Note: the PDK is modified. The flow below ran on ASAP7 with modified .lib files, in which the cells' delays, pin capacitances and power were randomly rescaled. The results are therefore not those of the original ASAP7. The other PDK files (.lef, .gds, wire RC) are unchanged.

## config.mk

```make
export PLATFORM = asap7
export DESIGN_NAME = pipe_reg_chain
export DESIGN_NICKNAME = d
export VERILOG_FILES = /design/src/rtl/pipe_reg_chain.sv
export SDC_FILE = /design/constraint.sdc
export NUM_CORES = 1
export LEC_CHECK = 0
export ABC_AREA = 1
export BUFFER_PORTS_ARGS = -buffer_cell BUFx2_ASAP7_75t_R
export CORE_ASPECT_RATIO = 2
export CORE_UTILIZATION = 40
export CORNER = WC
export CTS_CLUSTER_DIAMETER = 25
export CTS_CLUSTER_SIZE = 8
export DETAILED_ROUTE_END_ITERATION = 8
export GPL_TIMING_DRIVEN = 0
export PLACE_DENSITY = 0.7
export SLEW_MARGIN = 0
export SYNTH_ARGS = -nofsm -noshare
export SYNTH_HDL_FRONTEND = slang
export SYNTH_SLANG_ARGS = --single-unit
export WC_NLDM_LIB_FILES = /design/modified/asap7sc7p5t_AO_RVT_SS_nldm_211120.lib /design/modified/asap7sc7p5t_INVBUF_RVT_SS_nldm_220122.lib /design/modified/asap7sc7p5t_OA_RVT_SS_nldm_211120.lib /design/modified/asap7sc7p5t_SIMPLE_RVT_SS_nldm_211120.lib /design/modified/asap7sc7p5t_SEQ_RVT_SS_nldm_220123.lib
```

## constraint.sdc

```tcl
# times in ps, capacitances in fF
create_clock -name clk -period 480 [get_ports clk]
set_clock_uncertainty 5 [all_clocks]
set_input_delay 48 -clock clk [delete_from_list [all_inputs] [get_ports clk]]
set_output_delay 48 -clock clk [all_outputs]
set_load 2 [all_outputs]
```

## src/rtl/pipe_reg_chain.sv

```systemverilog
// pipe_reg_chain: DEPTH-stage elastic pipeline register, per-stage valid, bubble collapse, flush.
// Latency: DEPTH cycles from acceptance to out_valid; one extra when a word waits in the skid entry.
// Backpressure: combinational ready chain back from out_ready; PIPE_REG_CHAIN_SKID_EN makes in_ready a flop.
module pipe_reg_chain #(
   parameter int WIDTH = 32,
   parameter int DEPTH = 2
) (
   input  logic                       clk,
   input  logic                       rst,
   input  logic                       flush,
   input  logic                       in_valid,
   output logic                       in_ready,
   input  logic [WIDTH-1:0]           in_data,
   output logic                       out_valid,
   input  logic                       out_ready,
   output logic [WIDTH-1:0]           out_data,
   output logic [$clog2(DEPTH+2)-1:0] occupancy
);

   localparam int OCC_W = $clog2(DEPTH+2);

   // Stage state: index 0 is the input side, DEPTH-1 drives the outputs.
   logic [DEPTH-1:0] v;
   logic [WIDTH-1:0] d [DEPTH];

   // Per-stage ready, and what each stage would load if it loads this cycle.
   logic [DEPTH-1:0] r;
   logic [DEPTH-1:0] up_vld;
   logic [WIDTH-1:0] up_dat [DEPTH];

   // Source feeding stage 0 (either the upstream port or the skid entry).
   logic             s0_src_vld;
   logic [WIDTH-1:0] s0_src_dat;

   logic in_xfer;
   logic out_xfer;

   assign out_valid = v[DEPTH-1];
   assign out_data  = d[DEPTH-1];
   assign out_xfer  = out_valid && out_ready;

   // Ready ripples back from the output: an empty stage, or one whose
   // successor is moving, can take a new word, so bubbles collapse.
   always_comb begin
      r = '0;
      r[DEPTH-1] = !v[DEPTH-1] || out_ready;
      for (int i = DEPTH-2; i >= 0; i--) begin
         r[i] = !v[i] || r[i+1];
      end
   end

   // Each stage's upstream neighbour: stage 0 sees the input source,
   // every other stage sees the stage before it.
   always_comb begin
      up_vld = '0;
      for (int i = 0; i < DEPTH; i++) begin
         up_dat[i] = '0;
      end
      up_vld[0] = s0_src_vld;
      up_dat[0] = s0_src_dat;
      for (int i = 1; i < DEPTH; i++) begin
         up_vld[i] = v[i-1];
         up_dat[i] = d[i-1];
      end
   end

`ifdef PIPE_REG_CHAIN_SKID_EN
   // Skid entry in front of stage 0; lets in_ready come from a flop.
   logic             sv;
   logic [WIDTH-1:0] sd;

   assign in_ready   = !sv && !flush;
   assign in_xfer    = in_valid && in_ready;
   // While the skid holds a word it is the only source for stage 0; in_ready
   // is low then, so in_data can never compete with it.
   assign s0_src_vld = sv || in_xfer;
   assign s0_src_dat = sv ? sd : in_data;

   // Park an accepted word when stage 0 is blocked; release it once stage 0 loads.
   always_ff @(posedge clk) begin
      if (rst) begin
         sv <= 1'b0;
         sd <= '0;
      end else if (flush) begin
         sv <= 1'b0;
      end else if (sv) begin
         if (r[0]) begin
            sv <= 1'b0;
         end
      end else if (in_xfer && !r[0]) begin
         sv <= 1'b1;
         sd <= in_data;
      end
   end
`else
   assign in_ready   = r[0] && !flush;
   assign in_xfer    = in_valid && in_ready;
   assign s0_src_vld = in_xfer;
   assign s0_src_dat = in_data;
`endif

   // Stage registers: flush drops valids but leaves data alone; data is only
   // written when a valid word actually moves in, so idle stages hold.
   always_ff @(posedge clk) begin
      if (rst) begin
         v <= '0;
         for (int i = 0; i < DEPTH; i++) begin
            d[i] <= '0;
         end
      end else if (flush) begin
         v <= '0;
      end else begin
         for (int i = 0; i < DEPTH; i++) begin
            if (r[i]) begin
               v[i] <= up_vld[i];
               if (up_vld[i]) begin
                  d[i] <= up_dat[i];
               end
            end
         end
      end
   end

   // Entry count including the skid word: +1 per accept, -1 per departure.
   always_ff @(posedge clk) begin
      if (rst || flush) begin
         occupancy <= '0;
      end else if (in_xfer && !out_xfer) begin
         occupancy <= occupancy + OCC_W'(1);
      end else if (!in_xfer && out_xfer) begin
         occupancy <= occupancy - OCC_W'(1);
      end
   end

endmodule

```

## asap7_excerpts/config.mk

```make
# Excerpt of asap7/config.mk
# A value set with ?= is a default, which the design's own settings replace.
export DONT_USE_CELLS          = *x1p*_ASAP7* *xp*_ASAP7*
export DONT_USE_CELLS          += SDF* ICG*
export IO_PLACER_H             ?= M4
export IO_PLACER_V             ?= M5
export MIN_ROUTING_LAYER       ?= M2
export MIN_CLK_ROUTING_LAYER   ?= M4
export MAX_ROUTING_LAYER       ?= M7
```

## asap7_excerpts/tech.lef

```lef
# Excerpt of asap7/lef/asap7_tech_1x_201209.lef
LAYER M2
  TYPE ROUTING ;
  DIRECTION HORIZONTAL ;
  WIDTH 0.018 ;
  PITCH 0.045 0.036 ;
END M2
LAYER M3
  TYPE ROUTING ;
  DIRECTION VERTICAL ;
  PITCH 0.036 ;
  WIDTH 0.018 ;
END M3
LAYER M4
  TYPE ROUTING ;
  DIRECTION HORIZONTAL ;
  PITCH 0.048 ;
  WIDTH 0.024 ;
END M4
LAYER M5
  TYPE ROUTING ;
  DIRECTION VERTICAL ;
  PITCH 0.048 ;
  WIDTH 0.024 ;
END M5
LAYER M6
  TYPE ROUTING ;
  DIRECTION HORIZONTAL ;
  PITCH 0.064 ;
  WIDTH 0.032 ;
END M6
LAYER M7
  TYPE ROUTING ;
  DIRECTION VERTICAL ;
  PITCH 0.064 ;
  WIDTH 0.032 ;
  TYPE ROUTING ;
  DIRECTION VERTICAL ;
END M7
# Excerpt of asap7/lef/asap7sc7p5t_28_R_1x_220121a.lef
SITE asap7sc7p5t
  CLASS CORE ;
  SIZE 0.054 BY 0.270 ;
END asap7sc7p5t
```

## asap7_excerpts/setRC.tcl

```tcl
# Excerpt of asap7/setRC.tcl
# kohm/um and fF/um, for estimates until the routed wires are extracted.
set_layer_rc -layer M2 -resistance 4.62311E-02 -capacitance 1.84542E-01
set_layer_rc -layer M3 -resistance 3.63251E-02 -capacitance 1.53955E-01
set_layer_rc -layer M4 -resistance 2.03083E-02 -capacitance 1.89434E-01
set_layer_rc -layer M5 -resistance 1.93005E-02 -capacitance 1.71593E-01
set_layer_rc -layer M6 -resistance 1.18619E-02 -capacitance 1.76146E-01
set_layer_rc -layer M7 -resistance 1.25311E-02 -capacitance 1.47030E-01
set_wire_rc -signal -resistance 3.23151E-02 -capacitance 1.73323E-01
set_wire_rc -clock -resistance 5.13971E-02 -capacitance 1.44549E-01
```

## asap7_excerpts/modified/cells.lib

```liberty
/* modified .lib (not the original values) */
/* An excerpt, not the whole library; the values are the modified ones that the flow read. It holds,
   for a selection of cell families, the type with the most total area after synthesis (run 1). Some
   cells of the worst setup path after layout (run 1) are included. Delay tables are given for some
   arcs of that path, cut to the rows and columns near its slews and loads. Of an arc's conditions,
   only those that set its delay on the path are kept. The other tables are samples, cut to their
   first index points. All files have the units and conditions of the first. Other cells, attributes
   and tables are omitted. */
/* /design/modified/asap7sc7p5t_INVBUF_RVT_SS_nldm_220122.lib (modified) */
library (asap7sc7p5t_INVBUF_RVT_SS_nldm_211120) {
  delay_model : table_lookup;
  capacitive_load_unit (1,ff);
  leakage_power_unit : "1pW";
  time_unit : "1ps";
  voltage_unit : "1V";
  input_threshold_pct_fall : 50;
  input_threshold_pct_rise : 50;
  nom_voltage : 0.63;
  output_threshold_pct_fall : 50;
  output_threshold_pct_rise : 50;
  slew_lower_threshold_pct_fall : 10;
  slew_lower_threshold_pct_rise : 10;
  slew_upper_threshold_pct_fall : 90;
  slew_upper_threshold_pct_rise : 90;
  lu_table_template (delay_template_7x7_x1) {
    variable_1 : input_net_transition;
    variable_2 : total_output_net_capacitance;
  }
  cell (BUFx2_ASAP7_75t_R) {
    area : 0.0729;
    leakage_power () {
      value : 1131.54;
    }
    pin (Y) {
      direction : output;
      function : "A";
    }
    pin (A) {
      direction : input;
      capacitance : 0.42546;
      rise_capacitance : 0.42546;
      fall_capacitance : 0.425355;
    }
  }
  cell (BUFx4f_ASAP7_75t_R) {
    area : 0.11664;
    pin (Y) {
      direction : output;
      function : "A";
      timing () {
        related_pin : "A";
        timing_sense : positive_unate;
        timing_type : combinational;
        cell_rise (delay_template_7x7_x1) {
          index_1 ("40, 80");
          index_2 ("2.88, 5.76, 11.52");
          values ( \
            "44.3054, 50.8571, 62.8229", \
            "56.2285, 62.9954, 75.1415" \
          );
        }
      }
    }
    pin (A) {
      direction : input;
      capacitance : 0.796834;
      rise_capacitance : 0.796834;
      fall_capacitance : 0.796166;
    }
  }
  cell (INVx1_ASAP7_75t_R) {
    area : 0.04374;
    leakage_power () {
      value : 353.579;
    }
    pin (Y) {
      direction : output;
      function : "!A";
    }
    pin (A) {
      direction : input;
      capacitance : 0.723457;
      rise_capacitance : 0.723457;
      fall_capacitance : 0.72264;
    }
  }
  cell (INVx2_ASAP7_75t_R) {
    area : 0.05832;
    pin (Y) {
      direction : output;
      function : "!A";
      timing () {
        related_pin : "A";
        timing_sense : negative_unate;
        timing_type : combinational;
        cell_fall (delay_template_7x7_x1) {
          index_1 ("40, 80");
          index_2 ("1.44, 2.88");
          values ( \
            "30.928, 41.327", \
            "41.7505, 56.5279" \
          );
        }
      }
    }
    pin (A) {
      direction : input;
      capacitance : 1.3867;
      rise_capacitance : 1.3867;
      fall_capacitance : 1.38456;
    }
  }
}
/* /design/modified/asap7sc7p5t_OA_RVT_SS_nldm_211120.lib (modified) */
library (asap7sc7p5t_OA_RVT_SS_nldm_211120) {
  lu_table_template (delay_template_7x7_x1) {
    variable_1 : input_net_transition;
    variable_2 : total_output_net_capacitance;
  }
  power_lut_template (power_template_7x7_x1) {
    variable_1 : input_transition_time;
    variable_2 : total_output_net_capacitance;
  }
  cell (OAI22x1_ASAP7_75t_R) {
    area : 0.1458;
    leakage_power () {
      value : 1806.85;
    }
    pin (Y) {
      direction : output;
      function : "(!A1 * !A2) + (!B1 * !B2)";
      timing () {
        related_pin : "B2";
        timing_sense : negative_unate;
        timing_type : combinational;
        when : "(A1 * A2 * !B1)";
        cell_rise (delay_template_7x7_x1) {
          index_1 ("20, 40");
          index_2 ("0.72, 1.44");
          values ( \
            "25.9495, 31.4004", \
            "32.9064, 39.0699" \
          );
        }
      }
      internal_power () {
        related_pin : "B2";
        when : "(!A1 * A2 * !B1)";
        rise_power (power_template_7x7_x1) {
          index_1 ("5, 10, 20");
          index_2 ("0.72, 1.44, 2.88");
          values ( \
            "0.219332, 0.220026, 0.220646", \
            "0.216657, 0.217012, 0.21852", \
            "0.214421, 0.213663, 0.216175" \
          );
        }
      }
    }
    pin (A1) {
      direction : input;
      capacitance : 0.976509;
      rise_capacitance : 0.968713;
      fall_capacitance : 0.976509;
    }
    pin (A2) {
      direction : input;
      capacitance : 1.11354;
      rise_capacitance : 1.11354;
      fall_capacitance : 1.11155;
    }
    pin (B1) {
      direction : input;
      capacitance : 0.891172;
      rise_capacitance : 0.891172;
      fall_capacitance : 0.888689;
    }
    pin (B2) {
      direction : input;
      capacitance : 1.02809;
      rise_capacitance : 1.02809;
      fall_capacitance : 1.01716;
    }
  }
}
/* /design/modified/asap7sc7p5t_SIMPLE_RVT_SS_nldm_211120.lib (modified) */
library (asap7sc7p5t_SIMPLE_RVT_SS_nldm_211120) {
  lu_table_template (delay_template_7x7_x1) {
    variable_1 : input_net_transition;
    variable_2 : total_output_net_capacitance;
  }
  power_lut_template (power_template_7x7_x1) {
    variable_1 : input_transition_time;
    variable_2 : total_output_net_capacitance;
  }
  cell (AND2x2_ASAP7_75t_R) {
    area : 0.08748;
    leakage_power () {
      value : 1332.49;
    }
    pin (Y) {
      direction : output;
      function : "(A * B)";
      timing () {
        related_pin : "A";
        timing_sense : positive_unate;
        timing_type : combinational;
        cell_rise (delay_template_7x7_x1) {
          index_1 ("5, 10, 20");
          index_2 ("1.44, 2.88, 5.76");
          values ( \
            "30.0315, 36.0531, 46.6591", \
            "31.5449, 37.5635, 48.1769", \
            "34.325, 40.3249, 50.935" \
          );
        }
      }
    }
    pin (A) {
      direction : input;
      capacitance : 0.384847;
      rise_capacitance : 0.384847;
      fall_capacitance : 0.375952;
    }
    pin (B) {
      direction : input;
      capacitance : 0.421734;
      rise_capacitance : 0.421304;
      fall_capacitance : 0.421734;
    }
  }
  cell (NAND2x1_ASAP7_75t_R) {
    area : 0.08748;
    leakage_power () {
      value : 397.761;
    }
    pin (Y) {
      direction : output;
      function : "(!A) + (!B)";
      internal_power () {
        related_pin : "B";
        rise_power (power_template_7x7_x1) {
          index_1 ("5, 10, 20");
          index_2 ("0.72, 1.44, 2.88");
          values ( \
            "0.125416, 0.129338, 0.132192", \
            "0.120265, 0.125177, 0.128579", \
            "0.116265, 0.118914, 0.123874" \
          );
        }
      }
    }
    pin (A) {
      direction : input;
      capacitance : 0.860156;
      rise_capacitance : 0.860156;
      fall_capacitance : 0.829951;
    }
    pin (B) {
      direction : input;
      capacitance : 0.859733;
      rise_capacitance : 0.859647;
      fall_capacitance : 0.859733;
    }
  }
  cell (NAND3x1_ASAP7_75t_R) {
    area : 0.16038;
    pin (Y) {
      direction : output;
      function : "(!A) + (!B) + (!C)";
      timing () {
        related_pin : "A";
        timing_sense : negative_unate;
        timing_type : combinational;
        cell_fall (delay_template_7x7_x1) {
          index_1 ("10, 20, 40");
          index_2 ("2.88, 5.76, 11.52");
          values ( \
            "24.0336, 38.2597, 66.742", \
            "27.5305, 41.8317, 70.3012", \
            "34.8648, 49.4778, 77.8213" \
          );
        }
      }
    }
    pin (A) {
      direction : input;
      capacitance : 1.12093;
      rise_capacitance : 1.11991;
      fall_capacitance : 1.12093;
    }
    pin (B) {
      direction : input;
      capacitance : 1.08913;
      rise_capacitance : 1.08913;
      fall_capacitance : 1.04835;
    }
    pin (C) {
      direction : input;
      capacitance : 1.04093;
      rise_capacitance : 1.04093;
      fall_capacitance : 0.992161;
    }
  }
  cell (NOR2x1_ASAP7_75t_R) {
    area : 0.08748;
    leakage_power () {
      value : 595.113;
    }
    pin (Y) {
      direction : output;
      function : "(!A * !B)";
      timing () {
        related_pin : "A";
        timing_sense : negative_unate;
        timing_type : combinational;
        cell_rise (delay_template_7x7_x1) {
          index_1 ("5, 10");
          index_2 ("0.72, 1.44, 2.88");
          values ( \
            "17.2914, 23.0576, 34.4639", \
            "19.3152, 25.1241, 36.5774" \
          );
        }
      }
    }
    pin (A) {
      direction : input;
      capacitance : 0.82738;
      rise_capacitance : 0.803521;
      fall_capacitance : 0.82738;
    }
    pin (B) {
      direction : input;
      capacitance : 0.840976;
      rise_capacitance : 0.840976;
      fall_capacitance : 0.839459;
    }
  }
  cell (XOR2x2_ASAP7_75t_R) {
    area : 0.16038;
    leakage_power () {
      value : 1909.09;
    }
    pin (Y) {
      direction : output;
      function : "(A * !B) + (!A * B)";
      timing () {
        related_pin : "A";
        timing_sense : positive_unate;
        timing_type : combinational;
        when : "!B";
        cell_rise (delay_template_7x7_x1) {
          index_1 ("5, 10");
          index_2 ("1.44, 2.88");
          values ( \
            "38.552, 45.6777", \
            "40.2519, 47.3624" \
          );
        }
      }
    }
    pin (A) {
      direction : input;
      capacitance : 0.694749;
      rise_capacitance : 0.642476;
      fall_capacitance : 0.694749;
    }
    pin (B) {
      direction : input;
      capacitance : 0.738948;
      rise_capacitance : 0.738948;
      fall_capacitance : 0.732385;
    }
  }
}
/* /design/modified/asap7sc7p5t_SEQ_RVT_SS_nldm_220123.lib (modified) */
library (asap7sc7p5t_SEQ_RVT_SS_nldm_220123) {
  lu_table_template (delay_template_7x7) {
    variable_1 : input_net_transition;
    variable_2 : total_output_net_capacitance;
  }
  power_lut_template (passive_power_template_7x1) {
    variable_1 : input_transition_time;
  }
  cell (DFFHQNx1_ASAP7_75t_R) {
    area : 0.2916;
    leakage_power () {
      value : 1983.39;
    }
    pin (QN) {
      direction : output;
      function : "IQN";
      timing () {
        related_pin : "CLK";
        timing_sense : non_unate;
        timing_type : rising_edge;
        cell_rise (delay_template_7x7) {
          index_1 ("20, 40, 80");
          index_2 ("2.88, 5.76");
          values ( \
            "104.923, 128.362", \
            "112.469, 135.903", \
            "123.971, 147.408" \
          );
        }
      }
    }
    pin (CLK) {
      direction : input;
      capacitance : 0.415373;
      rise_capacitance : 0.415307;
      fall_capacitance : 0.415373;
      internal_power () {
        when : "(!D * !QN)";
        fall_power (passive_power_template_7x1) {
          index_1 ("5, 10");
          values ( \
            "0.288833, 0.287487" \
          );
        }
      }
    }
    pin (D) {
      direction : input;
      capacitance : 0.487995;
      rise_capacitance : 0.487995;
      fall_capacitance : 0.482351;
    }
    ff (IQN,IQNN) {
      clocked_on : "CLK";
      next_state : "!D";
    }
  }
}
```

# results with the modified .lib
-- The excerpt's cells in the synthesized netlist (run 1)
- cells by type (cell ; number ; area of all instances (um^2)):
    DFFHQNx1 ; 68 ; 19.829
    OAI22x1 ; 64 ; 9.331
    NAND2x1 ; 35 ; 3.062
    BUFx2 ; 35 ; 2.552
    INVx1 ; 39 ; 1.706
    BUFx4f ; 4 ; 0.467
    NOR2x1 ; 5 ; 0.437
    AND2x2 ; 3 ; 0.262
    NAND3x1 ; 1 ; 0.160
    XOR2x2 ; 1 ; 0.160
    INVx2 ; 1 ; 0.058
    types not in the excerpt (7) ; 21 ; 2.435
    all cells ; 277 ; 40.460

-- Slew, load and delay along the final worst setup path (run 1)
Loads are pin plus wire capacitance. Wire resistance can move a delay away from a plain table lookup.
- path kind: reg-to-reg
- launch clock arrival: 111.7 ps
- arcs (cell ; timing arc ; edges ; wire delay to the input (ps) ; input slew (ps) ; load capacitance (fF) ; cell delay (ps)):
    DFFHQNx1 ; CLK to QN ; rise to rise ; 0.0 ; 40.3 ; 3.11 ; 114.3
    INVx2 ; A to Y ; rise to fall ; 0.2 ; 69.5 ; 1.54 ; 39.9
    NAND2x1 ; A to Y ; fall to rise ; 0.1 ; 42.3 ; 1.25 ; 36.5
    NAND3x1 ; A to Y ; rise to fall ; 0.1 ; 39.1 ; 4.12 ; 40.7
    NAND2x2 ; A to Y ; fall to rise ; 0.3 ; 57.0 ; 6.43 ; 57.3
    BUFx4f ; A to Y ; rise to rise ; 1.2 ; 73.5 ; 11.18 ; 70.9
    NAND2x1 ; B to Y ; rise to fall ; 2.3 ; 61.8 ; 1.42 ; 30.0
    OAI22x1 ; B2 to Y ; fall to rise ; 0.2 ; 33.9 ; 0.81 ; 31.5
- data arrival time: 537.4 ps
- data required time: 558.6 ps
- slack: 21.1 ps

# results with the modified .lib
==> reports/metrics.cfg, run 1 <==
[die]
dieArea_um2 = 148
row_count = 52
die_width_um = 9.11
ios = 73
die_y_um = 16.2
initial_core_util_pct = 40.7
core_um2 = 99.3

[layout]
final_cells = 510
regArea_um2 = 19.8
fin_nets = 438
fin_util_pct = 53.8
syn_to_final_growth_pct = 32.1
num-fill-cells = 536
final_common_cell = BUFx2
layout-drive-gt1-share_pct = 46.3
multi_input_area_um2 = 14.9
final_cell_mix = 142 x BUFx2, 68 x DFFHQNx1, 64 x OAI22x1, 39 x INVx1, 35 x NAND2x1
antennaDiodeCount = 0

[worst_hold_path]
min_from = in_data[2]
min_path_cells = 4
min_to = d[0][2]$_SDFFCE_PN0P_
hp-class = in -> reg

[place]
place_congestion = 0.519
hpwl_um = 553
portBuffers = 72
dp_slack_ps = 10.8
dp.cells = 453

[synth]
synth_seq_cells = 68
ys_types = 18
yosysTopAreaCellShare_pct = 49.0
ys_warn_count = 1
syn_nets = 314
avgSynthCellArea_um2 = 0.146
syn_area_um2 = 40.5
yosys-top-cells-area = DFFHQNx1 49%, OAI22x1 23%, NAND2x1 7.6%, BUFx2 6.3%, INVx1 4.2%
synth_top_area_cell = DFFHQNx1
synth_cells = 277
ys_seq_area_share_pct = 49.0

[route]
wl_m2_um = 229
drt_drc_violations_left = 0
wirelength_um = 711
ant_nets = 0
vias_per_cell = 5.09
vias = 2594
first_pass_iters = 3
wl_per_cell_um = 1.39
drt_iter0_drc = 21
dr_wl_m3_um = 387
wl_m4_um = 44

[clocking]
clk_path_buf_depth = 2
h-tree-depth = 3
clock_latency_ps = 112
cts_resized = 0
cts_tree = built
root_buffer = BUFx4
cts_buffers = 9
clock-sinks = 68
clk_pin_slew_worst_paths_ps = 40

[global_route]
gr-total-overflow = 0
grt_pass1_wl_um = 1170
grt_max_degree = 12
grt_usage_pct = 6.46
grt_pass1_vias = 2766

[power]
power.density_nw_per_um2 = 3780
sw_frac_of_total_pct = 31.0
p_int_mw = 0.139
totalPowerFinal_mw = 0.202
clkPwrFrac_pct = 41.0
vdd_drop_max_uv = 1040
leakage_nw = 422
combPwrFrac_pct = 14.2
p_seq_share_pct = 44.8
power.net_switching_mw = 0.0626

[timing]
hold_viol_final = 0
fin_crit_ps = 459
period_share_pct = 95.6
rsz0062_at_grt = no
relSlewSlack_pct = 60.2
slew_viol_final = 0
max_freq_mhz = 2180
tns_ps = 0
tightestPinTransition_ps = 127
setup_viol = 0
timing.final.ws_setup_ps = 21.1

[setup_path]
worstReg2RegEnd = d[0][6]$_SDFFCE_PN0P_
arrival_ps = 537
cp_max_fo = 10
crit_path_start = v[0]$_SDFFE_PP0P_
cp-end-kind = flop
r2r_slack_ps = 21
crit_path_start_kind = flop
r2r_cells = 7
cp.required_ps = 559
reg2reg_from = v[0]$_SDFFE_PP0P_
path_class = reg -> reg

[run_status]
status = complete, no violations

[run]
drv_cap = 0

through the flow:
stage | hold WS, ps | cell area, µm²
after detailed placement | 85.4 | 48.7
final | 5.81 | 53.5
after floorplan | 60.9 | 40.5
after global routing | 0.0412 | 53.5
after global placement | 85.7 | 48.7
after CTS | 1.52 | 53.1
critical path, stage by stage, from the launching register on:
cell and delay [ps]:
DFFHQNx1 114, INVx2 40, NAND2x1 36, NAND3x1 41, NAND2x2 57, BUFx4f 71
NAND2x1 30, OAI22x1 32
synthesized netlist by cell type:
cell / instances
AND2x2: 3
BUFx2: 35
BUFx3: 7
BUFx4f: 4
BUFx6f: 2
DFFHQNx1: 68
INVx1: 39
INVx2: 1
NAND2x1: 35
NAND2x2: 2
NAND3x1: 1
NOR2x1: 5
NOR2x2: 1
NOR3x1: 2
OA21x2: 3
OAI21x1: 4
OAI22x1: 64
XOR2x2: 1
layout make-up:
cell class                      instances  area share (%)
Sequential cell                        68            37.1
Multi-Input combinational cell        121            28.0
Timing Repair Buffer                  113            15.6
Buffer                                 48            7.34
Tap cell                              104            5.67
Inverter                               40            3.30
Clock buffer                           12            2.65
Clock inverter                          4           0.436
sequential cells by signal, summed over array words and instances, names as in the netlist:
name	flops
occupancy	2
d	64
v	2
worst max-delay path by stage:
stage / slack, ps / end
6_report: 21 / d[0][6]$_SDFFCE_PN0P_
5_1_grt: 2 / d[0][28]$_SDFFCE_PN0P_
4_1_cts: 9 / d[0][6]$_SDFFCE_PN0P_
2_1_floorplan: 52 / d[0][11]$_SDFFCE_PN0P_
3_5_place_dp: 11 / d[0][28]$_SDFFCE_PN0P_
3_3_place_gp: 14 / d[0][28]$_SDFFCE_PN0P_
power groups by stage:
| stage | Combinational, mW | Sequential, mW | Clock (mW) |
|---|---|---|---|
| floorplan | 0.0174 | 0.0940 | 0 |
| global placement | 0.0246 | 0.0942 | 0 |
| detailed placement | 0.0248 | 0.0943 | 0 |
| CTS | 0.0287 | 0.0907 | 0.0834 |
| global route | 0.0303 | 0.0908 | 0.0878 |
| finish | 0.0287 | 0.0906 | 0.0828 |
cells by family (layout without fill, tap and decap cells):
kind of cell,count (synthesis),after routing,share of synthesized area (%)
buffers and inverters,88,217,14.1
AO/OA/AOI/OAI,71,71,25.0
flip-flops,68,68,49.0
AND/OR/NAND/NOR,49,49,11.6
XOR/XNOR,1,1,0.396
timing repair:
action                                  CTS  global route
setup buffers                             3             3
endpoints found under the setup margin    2            16
hold endpoints to repair                 34             1
gates cloned                              0             0
hold buffers                             34             1
pin swaps                                 1             0
routing by layer:
layer	global-route usage [%]	part of all wire, %
M2	11.0	32
M3	14.0	54
M4	2.58	6.2
M5	3.72	7.0
M6	0	0
M7	0	0
(Power assumes the default switching activity.)
==> run 2: changes to the inputs <==
--- a/config.mk
+++ b/config.mk
@@ -5,7 +5,7 @@
 export SDC_FILE = /design/constraint.sdc
 export NUM_CORES = 1
 export LEC_CHECK = 0
-export ABC_AREA = 1
+export ABC_AREA = 0
 export BUFFER_PORTS_ARGS = -buffer_cell BUFx2_ASAP7_75t_R
 export CORE_ASPECT_RATIO = 2
 export CORE_UTILIZATION = 40
@@ -14,7 +14,7 @@
 export CTS_CLUSTER_SIZE = 8
 export DETAILED_ROUTE_END_ITERATION = 8
 export GPL_TIMING_DRIVEN = 0
-export PLACE_DENSITY = 0.7
+export PLACE_DENSITY = 0.73
 export SLEW_MARGIN = 0
 export SYNTH_ARGS = -nofsm -noshare
 export SYNTH_HDL_FRONTEND = slang
==> constraint.sdc (replaced) <==
# times in ps, capacitances in fF
create_clock -name clk -period 400 [get_ports clk]
set_clock_uncertainty 5 [all_clocks]
set_input_delay 40 -clock clk [delete_from_list [all_inputs] [get_ports clk]]
set_output_delay 40 -clock clk [all_outputs]
set_load 2 [all_outputs]
# results with the modified .lib
==> reports/metrics.cfg, run 2 <==
[timing]
setup_viol = 66  ; +66
fin_crit_ps = 463  ; +4.11 ps
slew_viol_final = 0  ; unchanged
max_freq_mhz = 2160  ; -0.89%
timing.final.ws_setup_ps = -63.0  ; -84.1 ps
tightestPinTransition_ps = 87.1  ; -40.2 ps
relSlewSlack_pct = 72.8  ; +13 points
hold_viol_final = 0  ; unchanged
tns_ps = -3689  ; -3689 ps
period_share_pct = 116  ; +20 points
hold_ws_ps = 8.60  ; +2.79 ps
rsz0062_at_grt = yes

[layout]
num-fill-cells = 549  ; +2.4%
top_regs = d (64), occupancy (2), v (2)
syn_to_final_growth_pct = 39.1
antennaDiodeCount = 0  ; unchanged
final_cell_mix = 146 x BUFx2, 69 x INVx1, 68 x DFFHQNx1, 34 x OR3x1
largest_register_ffs = 64  ; unchanged
layout-drive-gt1-share_pct = 51.5  ; +5.2 points
regArea_um2 = 19.8  ; unchanged
multi_input_area_um2 = 13.8  ; -7.8%
regMostFlops = d
stdcell_area_um2 = 56.6  ; +5.9%
fin_nets = 477  ; +8.9%
final_common_cell = BUFx2

[global_route]
gr-total-overflow = 0  ; unchanged
grt_pass1_vias = 2999  ; +8.4%
grt_max_degree = 13  ; +1
grt_pass1_wl_um = 1300  ; +11%
grt_usage_pct = 6.93  ; +0.48 points

[setup_path]
crit_path_start_kind = flop
cp.required_ps = 481  ; -77 ps
critPathBufInv = 3  ; +1
crit_slowest_cell = DFFHQNx1
max_stage_delay_ps = 102  ; -13 ps
path_cells = OR2x2, INVx2, OR4x1, BUFx6f, BUFx12f, OAI21x1
arrival_ps = 544  ; +7 ps
path_class = reg -> reg
cp-end-kind = flop
worstReg2RegEnd = d[0][62]$_SDFFCE_PN0P_
r2r_cells = 6  ; -1
cp_max_fo = 8  ; -2
crit_path_start = v[1]$_SDFFE_PP0P_
reg2reg_from = v[1]$_SDFFE_PP0P_
crit_family = simple AND/OR/NAND/NOR gates
r2r_slack_ps = -63  ; -84 ps

[clocking]
clock-sinks = 68  ; unchanged
h-tree-depth = 3  ; unchanged
cts_buffers = 9  ; unchanged
clock_latency_ps = 115  ; +3 ps
cts_tree = built
clk_path_buf_depth = 2  ; unchanged
root_buffer = BUFx4
clk_pin_slew_worst_paths_ps = 44  ; +4 ps

[worst_hold_path]
hp-class = in -> reg
min_path_cells = 3  ; -1
min_from = in_data[24]
min_to = d[0][24]$_SDFFCE_PN0P_

[power]
leakage_nw = 519  ; +23%
vdd_drop_max_uv = 1490  ; +43%
power.density_nw_per_um2 = 4530  ; +20%
totalPowerFinal_mw = 0.257  ; +27%

[route]
drt_iter0_drc = 6  ; -71%
first_pass_iters = 2  ; -1
vias = 2847  ; +9.8%
wl_m2_um = 271  ; +18%
ant_nets = 0  ; unchanged
wl_per_cell_um = 1.45  ; +4.0%
wl_m4_um = 33  ; -25%
dr_wl_m3_um = 433  ; +12%
wirelength_um = 796  ; +12%
drt_drc_violations_left = 0  ; unchanged
vias_per_cell = 5.19  ; +2.0%

[synth]
syn_nets = 346  ; +10%
synth_cells = 309  ; +12%
ys_types = 23  ; +5
avgSynthCellArea_um2 = 0.132  ; -9.8%
synth_ff_type = DFFHQNx1
yosys-top-cells-area = DFFHQNx1 49%, AO22x2 11%, OAI21x1 9.5%, BUFx2 7.5%, INVx1 7.5%
synth_seq_cells = 68  ; unchanged
synth_most_common_cell = INVx1
synth_top_area_cell = DFFHQNx1
ys_seq_area_share_pct = 48.7  ; -0.30 points
yosysTopAreaCellShare_pct = 48.7  ; -0.30 points
syn_area_um2 = 40.7  ; +0.61%
ys_async_sr_fraction_pct = 0  ; unchanged
ys_warn_count = 1  ; unchanged
ys_top_cells_by_count = 70 x INVx1, 68 x DFFHQNx1, 42 x BUFx2, 34 x OR3x1, 33 x OAI21x1

[die]
die_y_um = 16.3  ; +0.27%
dieArea_um2 = 149  ; +0.51%
row_count = 52  ; unchanged
die_width_um = 9.13  ; +0.24%
core_um2 = 99.3  ; unchanged
initial_core_util_pct = 41.0  ; +0.25 points
ios = 73  ; unchanged

[place]
hpwl_um = 578  ; +4.4%
place_congestion = 0.512  ; -1.4%
portBuffers = 71  ; -1.4%
dpl_cell_area_um2 = 49.3  ; +1.0%

[run_status]
status = finished, violations left
violations = setup timing

[run]
drv_cap = 0  ; unchanged

[run 2: cell types whose count changed after synthesis, moves of 4 or more]
| cell | change |
|---|---|
| OAI22x1 | -64 |
| NAND2x1 | -35 |
| OR3x1 | +34 |
| INVx1 | +31 |
| AO22x2 | +30 |
| OAI21x1 | +29 |
| BUFx2 | +7 |
| BUFx3 | -5 |
| NOR2x1 | -4 |
[run 2: per-stage QoR]
step                setup WS (ps)  utilization [%]  cells
floorplan                   -62.9                -    309
global placement            -94.9             49.6    484
detailed placement          -92.7             49.6    484
CTS                         -62.1             56.7    546
global route                -71.3             57.0    549
finish                      -63.0             57.0    549
[run 2: how the worst max path moves through the flow]
stage / endpoint / depth (start not counted) / slack, ps
after floorplan: d[0][10]$_SDFFCE_PN0P_ / 4 / -63
after global placement: d[0][19]$_SDFFCE_PN0P_ / 4 / -95
after detailed placement: d[0][7]$_SDFFCE_PN0P_ / 4 / -93
after CTS: in_ready / 3 / -62
after global routing: in_ready / 3 / -71
final: d[0][62]$_SDFFCE_PN0P_ / 6 / -63
[run 2: worst reg2reg max path, stage delays in order (launching register included)]
cell	delay, ps
DFFHQNx1	102
OR2x2	74
INVx2	28
OR4x1	97
BUFx6f	59
BUFx12f	49
OAI21x1	23
[run 2: kinds of logic (layout without fill, tap and decap cells)]
group                  count (synthesis)  after routing  synth area share, %
buffers and inverters                121            257                 17.6
AO/OA/AOI/OAI                         75             75                 24.0
flip-flops                            68             68                 48.7
AND/OR/NAND/NOR                       45             45                 9.74
[run 2: what timing repair did]
item                                    in CTS  in global routing
hold endpoints to repair                    34                  2
setup buffers                                7                  1
endpoints found under the setup margin      66                 68
pin swaps                                    9                  7
gates resized for setup                     27                  2
hold buffers                                35                  2
gates cloned                                 4                  0
[run 2: report_power, final]
part / internal, mW / total (mW) / switching (mW)
Sequential: 0.104 / 0.108 / 0.00332
Clock: 0.0624 / 0.118 / 0.0558
Combinational: 0.0168 / 0.0304 / 0.0133
Total: 0.184 / 0.257 / 0.0724
[run 2: metal layers]
| layer | up-vias | track usage, % | part of all wire (%) |
|---|---|---|---|
| M7 | - | 0 | 0 |
| M4 | 58 | 2.10 | 4.1 |
| M2 | 1447 | 11.2 | 34 |
| M3 | 118 | 16.2 | 54 |
| M6 | 0 | 0 | 0 |
| M5 | 0 | 4.05 | 7.3 |
| M1 | 1224 | - | - |
[run 2: final cells by class]
type,instances,share of cell area (%)
plain buffers,50,8.68
clock buffers,13,3.22
clock inverters,3,0.386
inverters,71,5.56
multi-input cells,120,24.3
flip-flops and latches,68,35.0
well taps,104,5.36
repair buffers,120,17.4
